==> src/rtl/pkt_arbiter.sv <==
// Round-robin packet arbiter: locks one requester per packet, releases on eop.
// Define PKT_ARB_WDOG_EN to add the stall watchdog and its wdog_err pulse.
module pkt_arbiter #(
    parameter int NUM_REQ     = 4,
    parameter int DATA_W      = 32,
    parameter int WDOG_CYCLES = 64
) (
    input  logic                      clk,
    input  logic                      rst,
    input  logic [NUM_REQ-1:0]        req_valid,
    input  logic [NUM_REQ-1:0]        req_sop,
    input  logic [NUM_REQ-1:0]        req_eop,
    input  logic [NUM_REQ*DATA_W-1:0] req_data,
    output logic [NUM_REQ-1:0]        req_ready,
    output logic                      out_valid,
    output logic                      out_sop,
    output logic                      out_eop,
    output logic [DATA_W-1:0]         out_data,
    input  logic                      out_ready,
    output logic [$clog2(NUM_REQ)-1:0] grant_id,
    output logic                      busy
`ifdef PKT_ARB_WDOG_EN
   ,output logic                      wdog_err
`endif
);

    localparam int GW = $clog2(NUM_REQ);

    typedef enum logic {IDLE, LOCKED} state_t;

    state_t        state;
    logic [GW-1:0] last_grant;
    logic [GW-1:0] next_grant;
    logic [GW-1:0] cand;
    logic          found;
    logic          xfer;

    if (NUM_REQ < 2 || NUM_REQ > 8 || WDOG_CYCLES < 1) begin : g_param_check
        $error("pkt_arbiter: NUM_REQ must be 2..8 and WDOG_CYCLES >= 1");
    end

    assign busy = (state == LOCKED);
    assign xfer = out_valid & out_ready;

    // Scan starts one past last_grant so the previous winner goes last.
    always_comb begin
        next_grant = last_grant;
        found      = 1'b0;
        cand       = '0;
        for (int k = 1; k <= NUM_REQ; k++) begin
            cand = GW'((int'(last_grant) + k) % NUM_REQ);
            if (!found && req_valid[cand]) begin
                next_grant = cand;
                found      = 1'b1;
            end
        end
    end

    always_comb begin
        out_valid = 1'b0;
        out_sop   = 1'b0;
        out_eop   = 1'b0;
        out_data  = '0;
        req_ready = '0;
        if (state == LOCKED) begin
            out_valid           = req_valid[grant_id];
            out_sop             = req_sop[grant_id];
            out_eop             = req_eop[grant_id];
            out_data            = req_data[int'(grant_id)*DATA_W +: DATA_W];
            req_ready[grant_id] = out_ready;
        end
    end

`ifdef PKT_ARB_WDOG_EN
    localparam int CW = $clog2(WDOG_CYCLES + 1);
    logic [CW-1:0] wdog_cnt;
`endif

    always_ff @(posedge clk) begin
        if (rst) begin
            state      <= IDLE;
            grant_id   <= '0;
            last_grant <= GW'(NUM_REQ - 1);
`ifdef PKT_ARB_WDOG_EN
            wdog_cnt   <= '0;
            wdog_err   <= 1'b0;
`endif
        end else begin
`ifdef PKT_ARB_WDOG_EN
            wdog_err <= 1'b0;
`endif
            unique case (state)
                IDLE: begin
                    if (|req_valid) begin
                        grant_id <= next_grant;
                        state    <= LOCKED;
                    end
`ifdef PKT_ARB_WDOG_EN
                    wdog_cnt <= '0;
`endif
                end
                LOCKED: begin
                    if (xfer && out_eop) begin
                        last_grant <= grant_id;
                        state      <= IDLE;
                    end
`ifdef PKT_ARB_WDOG_EN
                    // Abort a stalled packet so other requesters are not starved.
                    if (xfer) begin
                        wdog_cnt <= '0;
                    end else if (wdog_cnt == CW'(WDOG_CYCLES - 1)) begin
                        wdog_cnt   <= '0;
                        wdog_err   <= 1'b1;
                        last_grant <= grant_id;
                        state      <= IDLE;
                    end else begin
                        wdog_cnt <= wdog_cnt + 1'b1;
                    end
`endif
                end
            endcase
        end
    end

endmodule

==> config.mk <==
export PLATFORM = ihp-sg13g2
export DESIGN_NAME = pkt_arbiter
export DESIGN_NICKNAME = d
export VERILOG_FILES = /design/src/rtl/pkt_arbiter.sv
export SDC_FILE = /design/constraint.sdc
export NUM_CORES = 1
export LEC_CHECK = 0
export BUFFER_PORTS_ARGS = -buffer_cell sg13g2_buf_4
export CAP_MARGIN = 20
export CORE_MARGIN = 20
export CORE_UTILIZATION = 33
export DETAILED_ROUTE_END_ITERATION = 6
export GPL_TIMING_DRIVEN = 0
export MAX_ROUTING_LAYER = Metal4
export PLACE_DENSITY = 0.84
export SETUP_SLACK_MARGIN = 0.15
export SLEW_MARGIN = 20
export SYNTH_ARGS = -nofsm -noshare
export SYNTH_HDL_FRONTEND = slang
export SYNTH_SLANG_ARGS = --single-unit
==> constraint.sdc <==
create_clock -name clk -period 1.12 [get_ports clk]
set_input_delay 0.224 -clock clk [delete_from_list [all_inputs] [get_ports clk]]
set_output_delay 0.224 -clock clk [all_outputs]
set_load 0.005 [all_outputs]
; ---- Word-level counts from Yosys, hierarchy flattened
; Index checks and enable logic that the tools add are counted.
[word_totals]
ff_bits = 5
latch_bits = 0
mem_bits_rw = 0
romBits = 0
input_bits = 143
output_inout_bits = 42
elab_cells = 59
memories = 0
[classes]
addsub = 4
multipliers = 0
div = 0
order_cmp = 6
eq_ne = 0
n_shift = 1
mux = 31
n_bitwise = 3
reduce_logical = 11
[op_table]
columns = cell, n
row1 = $shiftx 128x8->32, 1
row2 = $mux 32, 1
row3 = $mux 1, 16
row4 = $lt 2x3->1 const B, 5
row5 = $bmux 1 s2, 7
row6 = $mux 2, 4
row7 = $logic_and 1x1->1, 5
row8 = $add 2x1->2 const B, 2
row9 = $add 2x2->2 const B, 2
row10 = $and 4x4->4, 1
row11 = $mux 4, 1
row12 = $reduce_and 2->1, 2
row13 = $reduce_or 4->1, 1
row14 = $logic_not 1->1, 3
row15 = $demux 1 s2, 1
row16 = $ge 2x1->1 const B, 1
row17 = $pmux 1 s2, 1
row18 = $and 1x1->1, 1
row19 = $not 1->1, 1

; ---- Logic depth before layout (Yosys ltp)
; Gate-level depths: netlist of the first run.
[depth]
ltp_word = 13
mapped_depth = 5
ltp_nobuf = 4

; ---- Worst setup path after synthesis of the first run
; Ideal clock, no wire load.
[synth_path]
path_type = register -> output
startpoint = register grant_id[0]
endpoint = output out_data[16]
arrival_time_ps = 869
required_ps = 896
path_slack_ps = 27
stages_incl_launch_ff = 6
path_buffers = 3
path_cell_list = dfrbpq_1 buf_8 buf_8 buf_4 mux4_1 and2_1
[synth_between]
elab_chain_cells = 2
[synth_lines]
columns = item, line_no
row1 = from (decl), 20  ; output logic [$clog2(NUM_REQ)-1:0] grant_id,
row2 = from (signal assigned), 95  ; grant_id <= next_grant;
row3 = $shiftx 128x8->32, 69  ; out_data = req_data[int'(grant_id)*DATA_W +: DATA_W];
row4 = $mux 32, 65  ; if (state == LOCKED) begin
row5 = to (decl), 18  ; output logic [DATA_W-1:0] out_data,
; No other way between the ends.

; ---- Worst setup path after layout of the first run
[layout_path]
startpoint = register grant_id[0]
endpoint = output out_data[11]
; Same word-level chain as after synthesis.

==> results of run 1 <==
[worst max-delay path, cell delays in order, from the launching register on]
cell and delay, ns:
dfrbpq_2 0.19, buf_8 0.08, buf_16 0.07, buf_16 0.07, buf_16 0.07, buf_1 0.08, mux4_1 0.21, and2_1 0.10
buf_4 0.09
[layout make-up]
cell class,instances,area [um2]
inverters,3,16.3
repair buffers,219,3380
flip-flops and latches,5,250
tie cells,5,36.3
fillers,170,668
clock buffers,3,43.5
multi-input cells,105,2000
clock inverters,1,5.44
plain buffers,14,345
[where the power goes]
part | switching, mW | internal (mW) | total (mW)
clock | 0.0603 | 0.100 | 0.161
sequential | 0.00965 | 0.252 | 0.262
combinational | 0.390 | 0.958 | 1.35
[cell families (layout without fill, tap and decap cells)]
logic type,count (synthesis),in the layout
buf+inv,17,240
compound gates,7,7
flops,5,5
mux,35,35
simple gates,63,63
other cells,1,5
[registers in the layout, indices dropped and copies added, names as in the netlist]
register / cells
grant_id: 2
last_grant: 2
busy: 1
[cells in the final DEF (no fill, tap or decap)]
cell type  Yosys  routed
o21ai_1        2       2
nor4_2         0       1
nor3_1         7       5
buf_2          2       2
buf_1          8      23
and2_2         0       2
and4_1         1       1
nor2_1         9       9
or4_1          1       1
inv_1          3       4
nand3_1        1       1
and2_1        35      33
buf_16         0      11
a21oi_1        4       4
nand2_1        2       1
nand2b_1       2       2
or2_1          1       1
nor3_2         0       2
buf_8          3      20
a21o_1         1       1
dfrbpq_1       5       2
dfrbpq_2       0       3
nor2b_1        2       2
tiehi          1       5
nand4_1        1       1
nand2_2        0       1
buf_4          1     180
mux4_1        35      35
[stage by stage]
stage,instances,hold WS (ns),TNS (ns),cell area [um2]
final,355,0.210,-7.46,6080
after global routing,355,0.213,-9.39,6080
after CTS,348,0.210,-6.60,5890
after detailed placement,328,0.363,-19.29,5280
after global placement,316,0.359,-0.469,5190
after floorplan,132,0.277,0,2520
[metal layers]
metal | wire [um] | global-route usage | up-vias
Metal5 | 0 | - | -
Metal2 | 7760 | 0.295 | 995
Metal3 | 5910 | 0.169 | 92
Metal1 | - | - | 984
Metal4 | 573 | 0.00450 | 0
[final timing paths]
check,end,from,slack [ns]
max reg2reg,busy,grant_id[0],-0.17
max,out_data[11],grant_id[0],-0.24
min reg2reg,last_grant[0],last_grant[0],0.39
min,grant_id[1],rst,0.21
[cells in the mapped netlist (3+ instances only)]
library cell | count | area (um2)
a21oi_1 | 4 | 36.3
buf_1 | 8 | 58.1
mux4_1 | 35 | 1330
nor2_1 | 9 | 65.3
nor3_1 | 7 | 63.5
dfrbpq_1 | 5 | 245
buf_8 | 3 | 70.8
and2_1 | 35 | 318
inv_1 | 3 | 16.3
[repair_timing]
action                                  in CTS  in global routing
pin swaps                                    7                  6
cloned                                       0                  0
gates resized for setup                     53                 17
endpoints found under the setup margin      43                 43
setup buffers                               16                  7
==> flow_metrics.py, run 1 <==
metrics = {
    "status": {
        "status": "complete, but fails checks",
        "violations": "negative setup slack",
    },
    "logic_synthesis": {
        "netlist_area_um2": 2400,
        "synth_compound_area_frac": 0.0280,
        "yosys_warnings": 1,
        "synthXorXnorAreaFrac": 0,
        "yosysUniqueCellTypes": 23,
        "seq_area_frac_synth": 0.102,
        "synth_comb_area_leader": "multiplexers",
        "synth_cells": 128,
        "yosys_register_bits": 5,
        "ys_dominant_reg_cell": "dfrbpq_1",
        "synthMuxAreaShare": 0.556,
        "synth-simple-area-share": 0.236,
        "syn_area_per_cell_um2": 18.7,
    },
    "grt": {
        "antenna_found_initial": 0,
        "grt_pass1_vias": 2083,
        "grt_max_degree": 9,
        "grt_first_pass_wirelength_mm": 18.7,
        "groute.usage.overall": 0.157,
        "globalRoute.totalOverflow": 0,
    },
    "clock_network": {
        "ctsHoldBuffers": 0,
        "clkLatencyLatePin_ns": 0.16,
        "clockRootBuffer": "buf_4",
        "htree_levels": 1,
        "cts_tree": "built",
        "clk_pin_slew_ns": 0.03,
        "clkSinkCount": 5,
        "cts_buffer_depth": 2,
        "cts_buffers": 3,
    },
    "timing": {
        "period_share": 1.21,
        "period_minus_slack_ns": 1.36,
        "final_max_slew_viol_count": 0,
        "rsz0062_at_grt": "true",
        "max_freq_ghz": 0.737,
        "finalWorstSetupSlack_ns": -0.238,
        "setup_viol": 42,
        "drv_fanout": 0,
        "hold_viol_final": 0,
        "slew_headroom": 0.909,
        "skew_ns": 0.00272,
        "tightest_slew_ns": 0.229,
    },
    "placed_design": {
        "portBuffers": 184,
        "dp_hpwl_mm": 11.0,
        "gp_congestion": 0.832,
        "pre_cts_slack_ns": -0.825,
    },
    "floorplan": {
        "fp-row-count": 21,
        "die_y_um": 125,
        "taps": 0,
        "die_x_um": 125,
        "start_util": 0.355,
        "dieArea_um2": 15700,
        "core-area_um2": 6740,
        "pin_count": 185,
    },
    "critical_path": {
        "cp_max_fo": 4,
        "worst_setup_path_end_kind": "output port",
        "required_ns": 0.90,
        "reg2reg_depth": 9,
        "worstPathArrival_ns": 1.13,
        "critical_path_class": "reg -> out",
        "start_kind": "flip-flop",
    },
    "route": {
        "ant_nets": 0,
        "vias": 2071,
        "finalWirelength_mm": 14.2,
        "viasPerCell": 5.83,
        "firstDrtPassIters": 4,
        "wire_per_inst_um": 40.1,
        "drc": 0,
        "drtIter0Drc": 171,
    },
    "power_and_ir_drop": {
        "leakage_nw": 142,
        "power_density_nw_per_um2": 291,
        "peakVddDrop_mv": 2.43,
        "finalPower_mw": 1.77,
    },
    "flow_run": {
        "max_cap_viol_count": 0,
    },
    "finish": {
        "final_util": 0.901,
        "syn2layout_area_growth_pct": 154,
        "final_nets": 499,
        "layout-drive-gt1-share": 0.625,
        "antenna_cells": 0,
    },
    "min_path": {
        "hold_path_class": "in -> reg",
        "holdPathStages": 2,
    },
}
No activity file was read; power rests on OpenSTA's default activity.
==> run 2: changes to the inputs <==
- BUFFER_PORTS_ARGS: -buffer_cell sg13g2_buf_4 -> not set
- CORE_UTILIZATION: 33 -> 45
- DONT_BUFFER_PORTS: not set -> 1
- PLACE_DENSITY: 0.84 -> 0.66
==> run 2 against run 1 <==
Against the previous run: the run still ends with negative setup slack unresolved; global-route usage shrank 2.7 points; count of clock-buffer cells in the layout is the same; design area shrank 43%; first-iteration DRC count shrank 39%; sequential power is essentially flat; clock skew shrank 0.0027 ns; power shrank 27%; via count shrank 38%; fmax grew 6.4%; worst hold slack lost 0.095 ns; critical path depth shrank 1; largest cell class is now multi-input gates.
==> flow_metrics.py, run 2 (synthesis gave the netlist of run 1 again) <==
metrics = {
    "status": {
        "status": "complete, but fails checks",
        "violations": "negative setup slack",
    },
    "finish": {
        "antenna_cells": 0,
        "layout-drive-gt1-share": 0.293,
        "layout_commonest_cell": "mux4_1",
        "final_nets": 311,
        "syn2layout_area_growth_pct": 43.8,
        "final_cell_mix": "mux4_1, and2_1, buf_16",
    },
    "clock_network": {
        "cts_buffers": 3,
        "clockRootBuffer": "buf_4",
        "clkSinkCount": 5,
        "htree_levels": 1,
        "clkLatencyLatePin_ns": 0.16,
        "ctsHoldBuffers": 0,
        "cts_tree": "built",
        "clk_pin_slew_ns": 0.03,
        "cts_buffer_depth": 2,
    },
    "floorplan": {
        "die_y_um": 113,
        "fp-row-count": 18,
        "start_util": 0.486,
        "core-area_um2": 4930,
        "die_x_um": 113,
        "taps": 0,
        "pin_count": 185,
        "dieArea_um2": 12800,
    },
    "min_path": {
        "holdPathStages": 1,
        "hold_path_class": "in -> reg",
        "hp-start": "rst",
    },
    "timing": {
        "setup_viol": 40,
        "slew_headroom": 0.888,
        "rsz0062_at_grt": "true",
        "period_share": 1.14,
        "max_freq_ghz": 0.784,
        "finalSetupTns_ns": -4.30,
        "hold_viol_final": 0,
        "finalWorstSetupSlack_ns": -0.156,
        "final_max_slew_viol_count": 0,
        "tightest_slew_ns": 0.281,
        "drv_fanout": 0,
        "period_minus_slack_ns": 1.28,
        "skew_ns": 0.0000710,
    },
    "grt": {
        "antenna_found_initial": 0,
        "grt_pass1_vias": 1316,
        "globalRoute.totalOverflow": 0,
        "groute.usage.overall": 0.130,
        "grt_first_pass_wirelength_mm": 12.4,
        "grt_max_degree": 9,
    },
    "placed_design": {
        "dp_hpwl_mm": 7.98,
        "gp_congestion": 0.945,
        "portBuffers": 0,
    },
    "critical_path": {
        "start_kind": "flip-flop",
        "cp_top_family": "buffers and inverters",
        "required_ns": 0.90,
        "r2r-start": "grant_id[0]",
        "critical_path_class": "reg -> out",
        "crit_buf_inv": 5,
        "worst_setup_path_end_kind": "output port",
        "crit_cells": 7,
        "reg2reg_depth": 9,
        "cp_common_cell": "buf_16",
        "startpoint": "grant_id[0]",
        "worstPathArrival_ns": 1.05,
        "cp_slowest_stage_delay_ns": 0.20,
        "slowest_stage": "mux4_1",
        "crit_path_cell_trace": "buf_8 -> buf_16 -> buf_16 -> buf_16 -> buf_16 -> mux4_1 -> and2_1",
        "cp_max_fo": 8,
    },
    "route": {
        "vias": 1274,
        "ant_nets": 0,
        "finalWirelength_mm": 9.45,
        "drtIter0Drc": 104,
        "wire_per_inst_um": 56.6,
        "drc": 0,
        "firstDrtPassIters": 4,
        "viasPerCell": 7.63,
    },
    "power_and_ir_drop": {
        "peakVddDrop_mv": 3.42,
        "power_density_nw_per_um2": 376,
        "leakage_nw": 134,
        "finalPower_mw": 1.30,
    },
    "flow_run": {
        "max_cap_viol_count": 0,
    },
}
run 2: changes by cell type in the layout (fill, tap and decap cells not counted), moves of 3 or more:
cell    before  now
nor3_1       5    2
buf_16      11   15
buf_8       20    9
buf_1       23   14
buf_4      180    6
nor3_2       2    5
run 2: path summary, 6_finish.rpt:
path / end / slack (ns)
max: out_data[15] / -0.16
min: grant_id[1] / 0.11
max reg2reg: last_grant[0] / -0.05
min reg2reg: last_grant[0] / 0.37
run 2: metrics by stage:
| step | setup slack [ns] | util | cells | hold slack [ns] | area, um2 |
|---|---|---|---|---|---|
| after global routing | -0.209 | 0.699 | 167 | 0.110 | 3450 |
| after detailed placement | -0.773 | 0.529 | 144 | 0.283 | 2610 |
| after global placement | 0.0101 | 0.511 | 132 | 0.283 | 2520 |
| after floorplan | 0.153 | - | 132 | 0.277 | 2520 |
| after CTS | -0.161 | 0.664 | 161 | 0.111 | 3270 |
| final | -0.156 | 0.699 | 167 | 0.115 | 3450 |
run 2: worst register-to-register path: stages, from the launching register on:
cell,delay (ns)
dfrbpq_2,0.19
buf_8,0.08
buf_1,0.08
buf_8,0.07
buf_8,0.07
mux4_1,0.22
nand4_1,0.12
buf_4,0.12
nor3_2,0.06
a21oi_1,0.04
run 2: report_power, final:
part           internal (mW)  switching (mW)
registers              0.253          0.0113
logic                  0.605           0.271
clock network          0.100          0.0552
run 2: cell type report:
cell class | count | area, um2
Clock inverter | 1 | 5.44
Multi-Input combinational cell | 105 | 2020
Timing Repair Buffer | 31 | 708
Tie cell | 5 | 36.3
Buffer | 14 | 367
Sequential cell | 5 | 250
Clock buffer | 3 | 43.5
Fill cell | 214 | 1480
Inverter | 3 | 16.3
run 2: repair_timing:
action                                  4_1_cts  5_1_grt
gates cloned                                  0        0
gates resized for setup                      59       15
setup buffers                                13        6
hold endpoints to repair                      0        0
pin swaps                                    17        4
endpoints found under the setup margin       43       42
run 2: layer usage:
layer,global-route usage,routed length [um],vias to the layer above
Metal3,0.155,4350,42
Metal1,-,-,615
Metal5,-,0,-
Metal4,0.00345,227,0
Metal2,0.224,4870,617
==> run 3: changes to the inputs <==
- CORE_UTILIZATION: 45 -> 37
- PLACE_DENSITY: 0.66 -> 0.57
==> run 3 against run 2 <==
Against the previous run: the run still ends with negative setup slack unresolved; wire length grew 0.50%; largest cell class unchanged; critical path depth is the same; combinational power shrank 3.4%.
==> flow_metrics.py, run 3 (synthesis gave the netlist of run 1 again) <==
metrics = {
    "status": {
        "status": "complete, but fails checks",
        "violations": "negative setup slack",
    },
    "placed_design": {
        "dp.cells": 143,
        "dp_hpwl_mm": 8.24,
        "portBuffers": 0,
        "gp_congestion": 0.888,
        "pre_cts_slack_ns": -0.765,
    },
    "floorplan": {
        "fp-row-count": 20,
        "die_x_um": 120,
        "die_y_um": 120,
        "dieArea_um2": 14500,
        "start_util": 0.396,
        "pin_count": 185,
        "taps": 0,
        "core-area_um2": 6060,
    },
    "route": {
        "drc": 0,
        "drtIter0Drc": 66,
        "vias": 1214,
        "viasPerCell": 7.59,
        "finalWirelength_mm": 9.49,
        "wire_per_inst_um": 59.3,
        "ant_nets": 0,
        "firstDrtPassIters": 4,
    },
    "power_and_ir_drop": {
        "power_density_nw_per_um2": 378,
        "seqPwrFrac": 0.208,
        "p_int_uw": 932,
        "p_sw_frac": 0.262,
        "combPwrFrac": 0.669,
        "leakage_nw": 210,
        "switchingPower_uw": 331,
        "peakVddDrop_mv": 2.36,
        "power_frac_clock": 0.122,
    },
    "grt": {
        "grt_pass1_vias": 1274,
        "grt_first_pass_wirelength_mm": 12.4,
        "groute.usage.overall": 0.116,
        "grt_max_degree": 11,
        "globalRoute.totalOverflow": 0,
        "antenna_found_initial": 0,
    },
    "clock_network": {
        "clockRootBuffer": "buf_4",
        "ctsHoldBuffers": 0,
        "clk_pin_slew_ns": 0.03,
        "htree_levels": 1,
        "cts_buffer_depth": 2,
        "cts_buffers": 3,
        "cts_tree": "built",
        "clkLatencyLatePin_ns": 0.16,
        "clkSinkCount": 5,
    },
    "critical_path": {
        "r2r-start": "grant_id[0]",
        "cp_max_fo": 4,
        "required_ns": 0.90,
        "critical_path_class": "reg -> out",
        "worst_setup_path_end_kind": "output port",
        "worstPathArrival_ns": 1.05,
        "start_kind": "flip-flop",
        "r2r_slack_ns": 0.01,
        "reg2reg_depth": 8,
        "r2r-end": "busy",
    },
    "flow_run": {
        "max_cap_viol_count": 0,
    },
    "timing": {
        "final_max_slew_viol_count": 0,
        "setup_viol": 35,
        "hold_viol_final": 0,
        "period_minus_slack_ns": 1.27,
        "finalWorstSetupSlack_ns": -0.153,
        "finalSetupTns_ns": -4.02,
        "skew_ns": 0.00204,
        "rsz0062_at_grt": "true",
        "slew_headroom": 0.893,
        "max_freq_ghz": 0.786,
        "tightest_slew_ns": 0.268,
        "drv_fanout": 0,
        "period_share": 1.14,
    },
    "finish": {
        "seqCellArea_um2": 250,
        "syn2layout_area_growth_pct": 39.5,
        "multi_input_area_um2": 2030,
        "layout_commonest_cell": "mux4_1",
        "final_cell_mix": "mux4_1, and2_1, buf_16",
        "final_util": 0.552,
        "nFillCells": 309,
        "instances_no_fill": 160,
        "final_nets": 304,
        "layout-drive-gt1-share": 0.319,
        "antenna_cells": 0,
    },
    "min_path": {
        "hold_end": "grant_id[1]",
        "hp-start": "rst",
        "hold_path_class": "in -> reg",
        "holdPathStages": 1,
    },
}
==> run 3: cell count changes in the layout (fill, tap and decap cells not counted), sizes merged <==
cell  delta
buf      -7
==> run 3: worst max path at each step <==
stage / cells after the start / start / slack [ns] / end
4_1_cts: 7 / grant_id[0] / -0.16 / out_data[15]
5_1_grt: 7 / grant_id[0] / -0.19 / out_data[24]
3_3_place_gp: 4 / busy / 0.0001 / out_data[26]
3_5_place_dp: 7 / grant_id[0] / -0.76 / out_data[23]
2_1_floorplan: 5 / grant_id[0] / 0.15 / out_data[11]
6_report: 7 / grant_id[0] / -0.15 / out_data[0]
==> run 3: metal layers <==
layer / global-route usage / up-vias / wire [um]
Metal5: - / - / 0
Metal4: 0 / 0 / 72
Metal3: 0.133 / 14 / 4340
Metal2: 0.211 / 601 / 5080
Metal1: - / 599 / -
==> run 3: power groups by stage <==
stage          Sequential, mW  Combinational, mW  Clock (mW)
6_report                0.263              0.846       0.154
5_1_grt                 0.266              0.878       0.168
4_1_cts                 0.264              0.793       0.156
3_5_place_dp            0.262              0.625           0
3_3_place_gp            0.262              0.590           0
2_1_floorplan           0.258              0.528           0
==> run 3: what timing repair did <==
item	in CTS	in global routing
pin swaps	12	6
gates resized for setup	52	17
setup buffers	10	2
endpoints found under the setup margin	43	42
==> run 3: worst max-delay path, cell delays in order, from the launching register on <==
cell and delay [ns]:
dfrbpq_2 0.20, buf_8 0.09, buf_16 0.07, buf_16 0.07, buf_4 0.09, buf_16 0.07, mux4_1 0.21, and2_1 0.10
==> run 3: cell type report <==
class	instances	area share
tie cells	5	0.0109
flip-flops and latches	5	0.0749
plain buffers	14	0.107
clock inverters	1	0.00163
multi-input cells	105	0.606
clock buffers	3	0.0130
repair buffers	24	0.181
inverters	3	0.00597
==> run 3: metrics by stage <==
| step | hold WS (ns) | instance area (um2) | total power [mW] |
|---|---|---|---|
| floorplan | 0.277 | 2520 | 0.786 |
| CTS | 0.113 | 3200 | 1.21 |
| global route | 0.117 | 3340 | 1.31 |
| finish | 0.114 | 3340 | 1.26 |
| global placement | 0.286 | 2520 | 0.852 |
| detailed placement | 0.285 | 2600 | 0.887 |
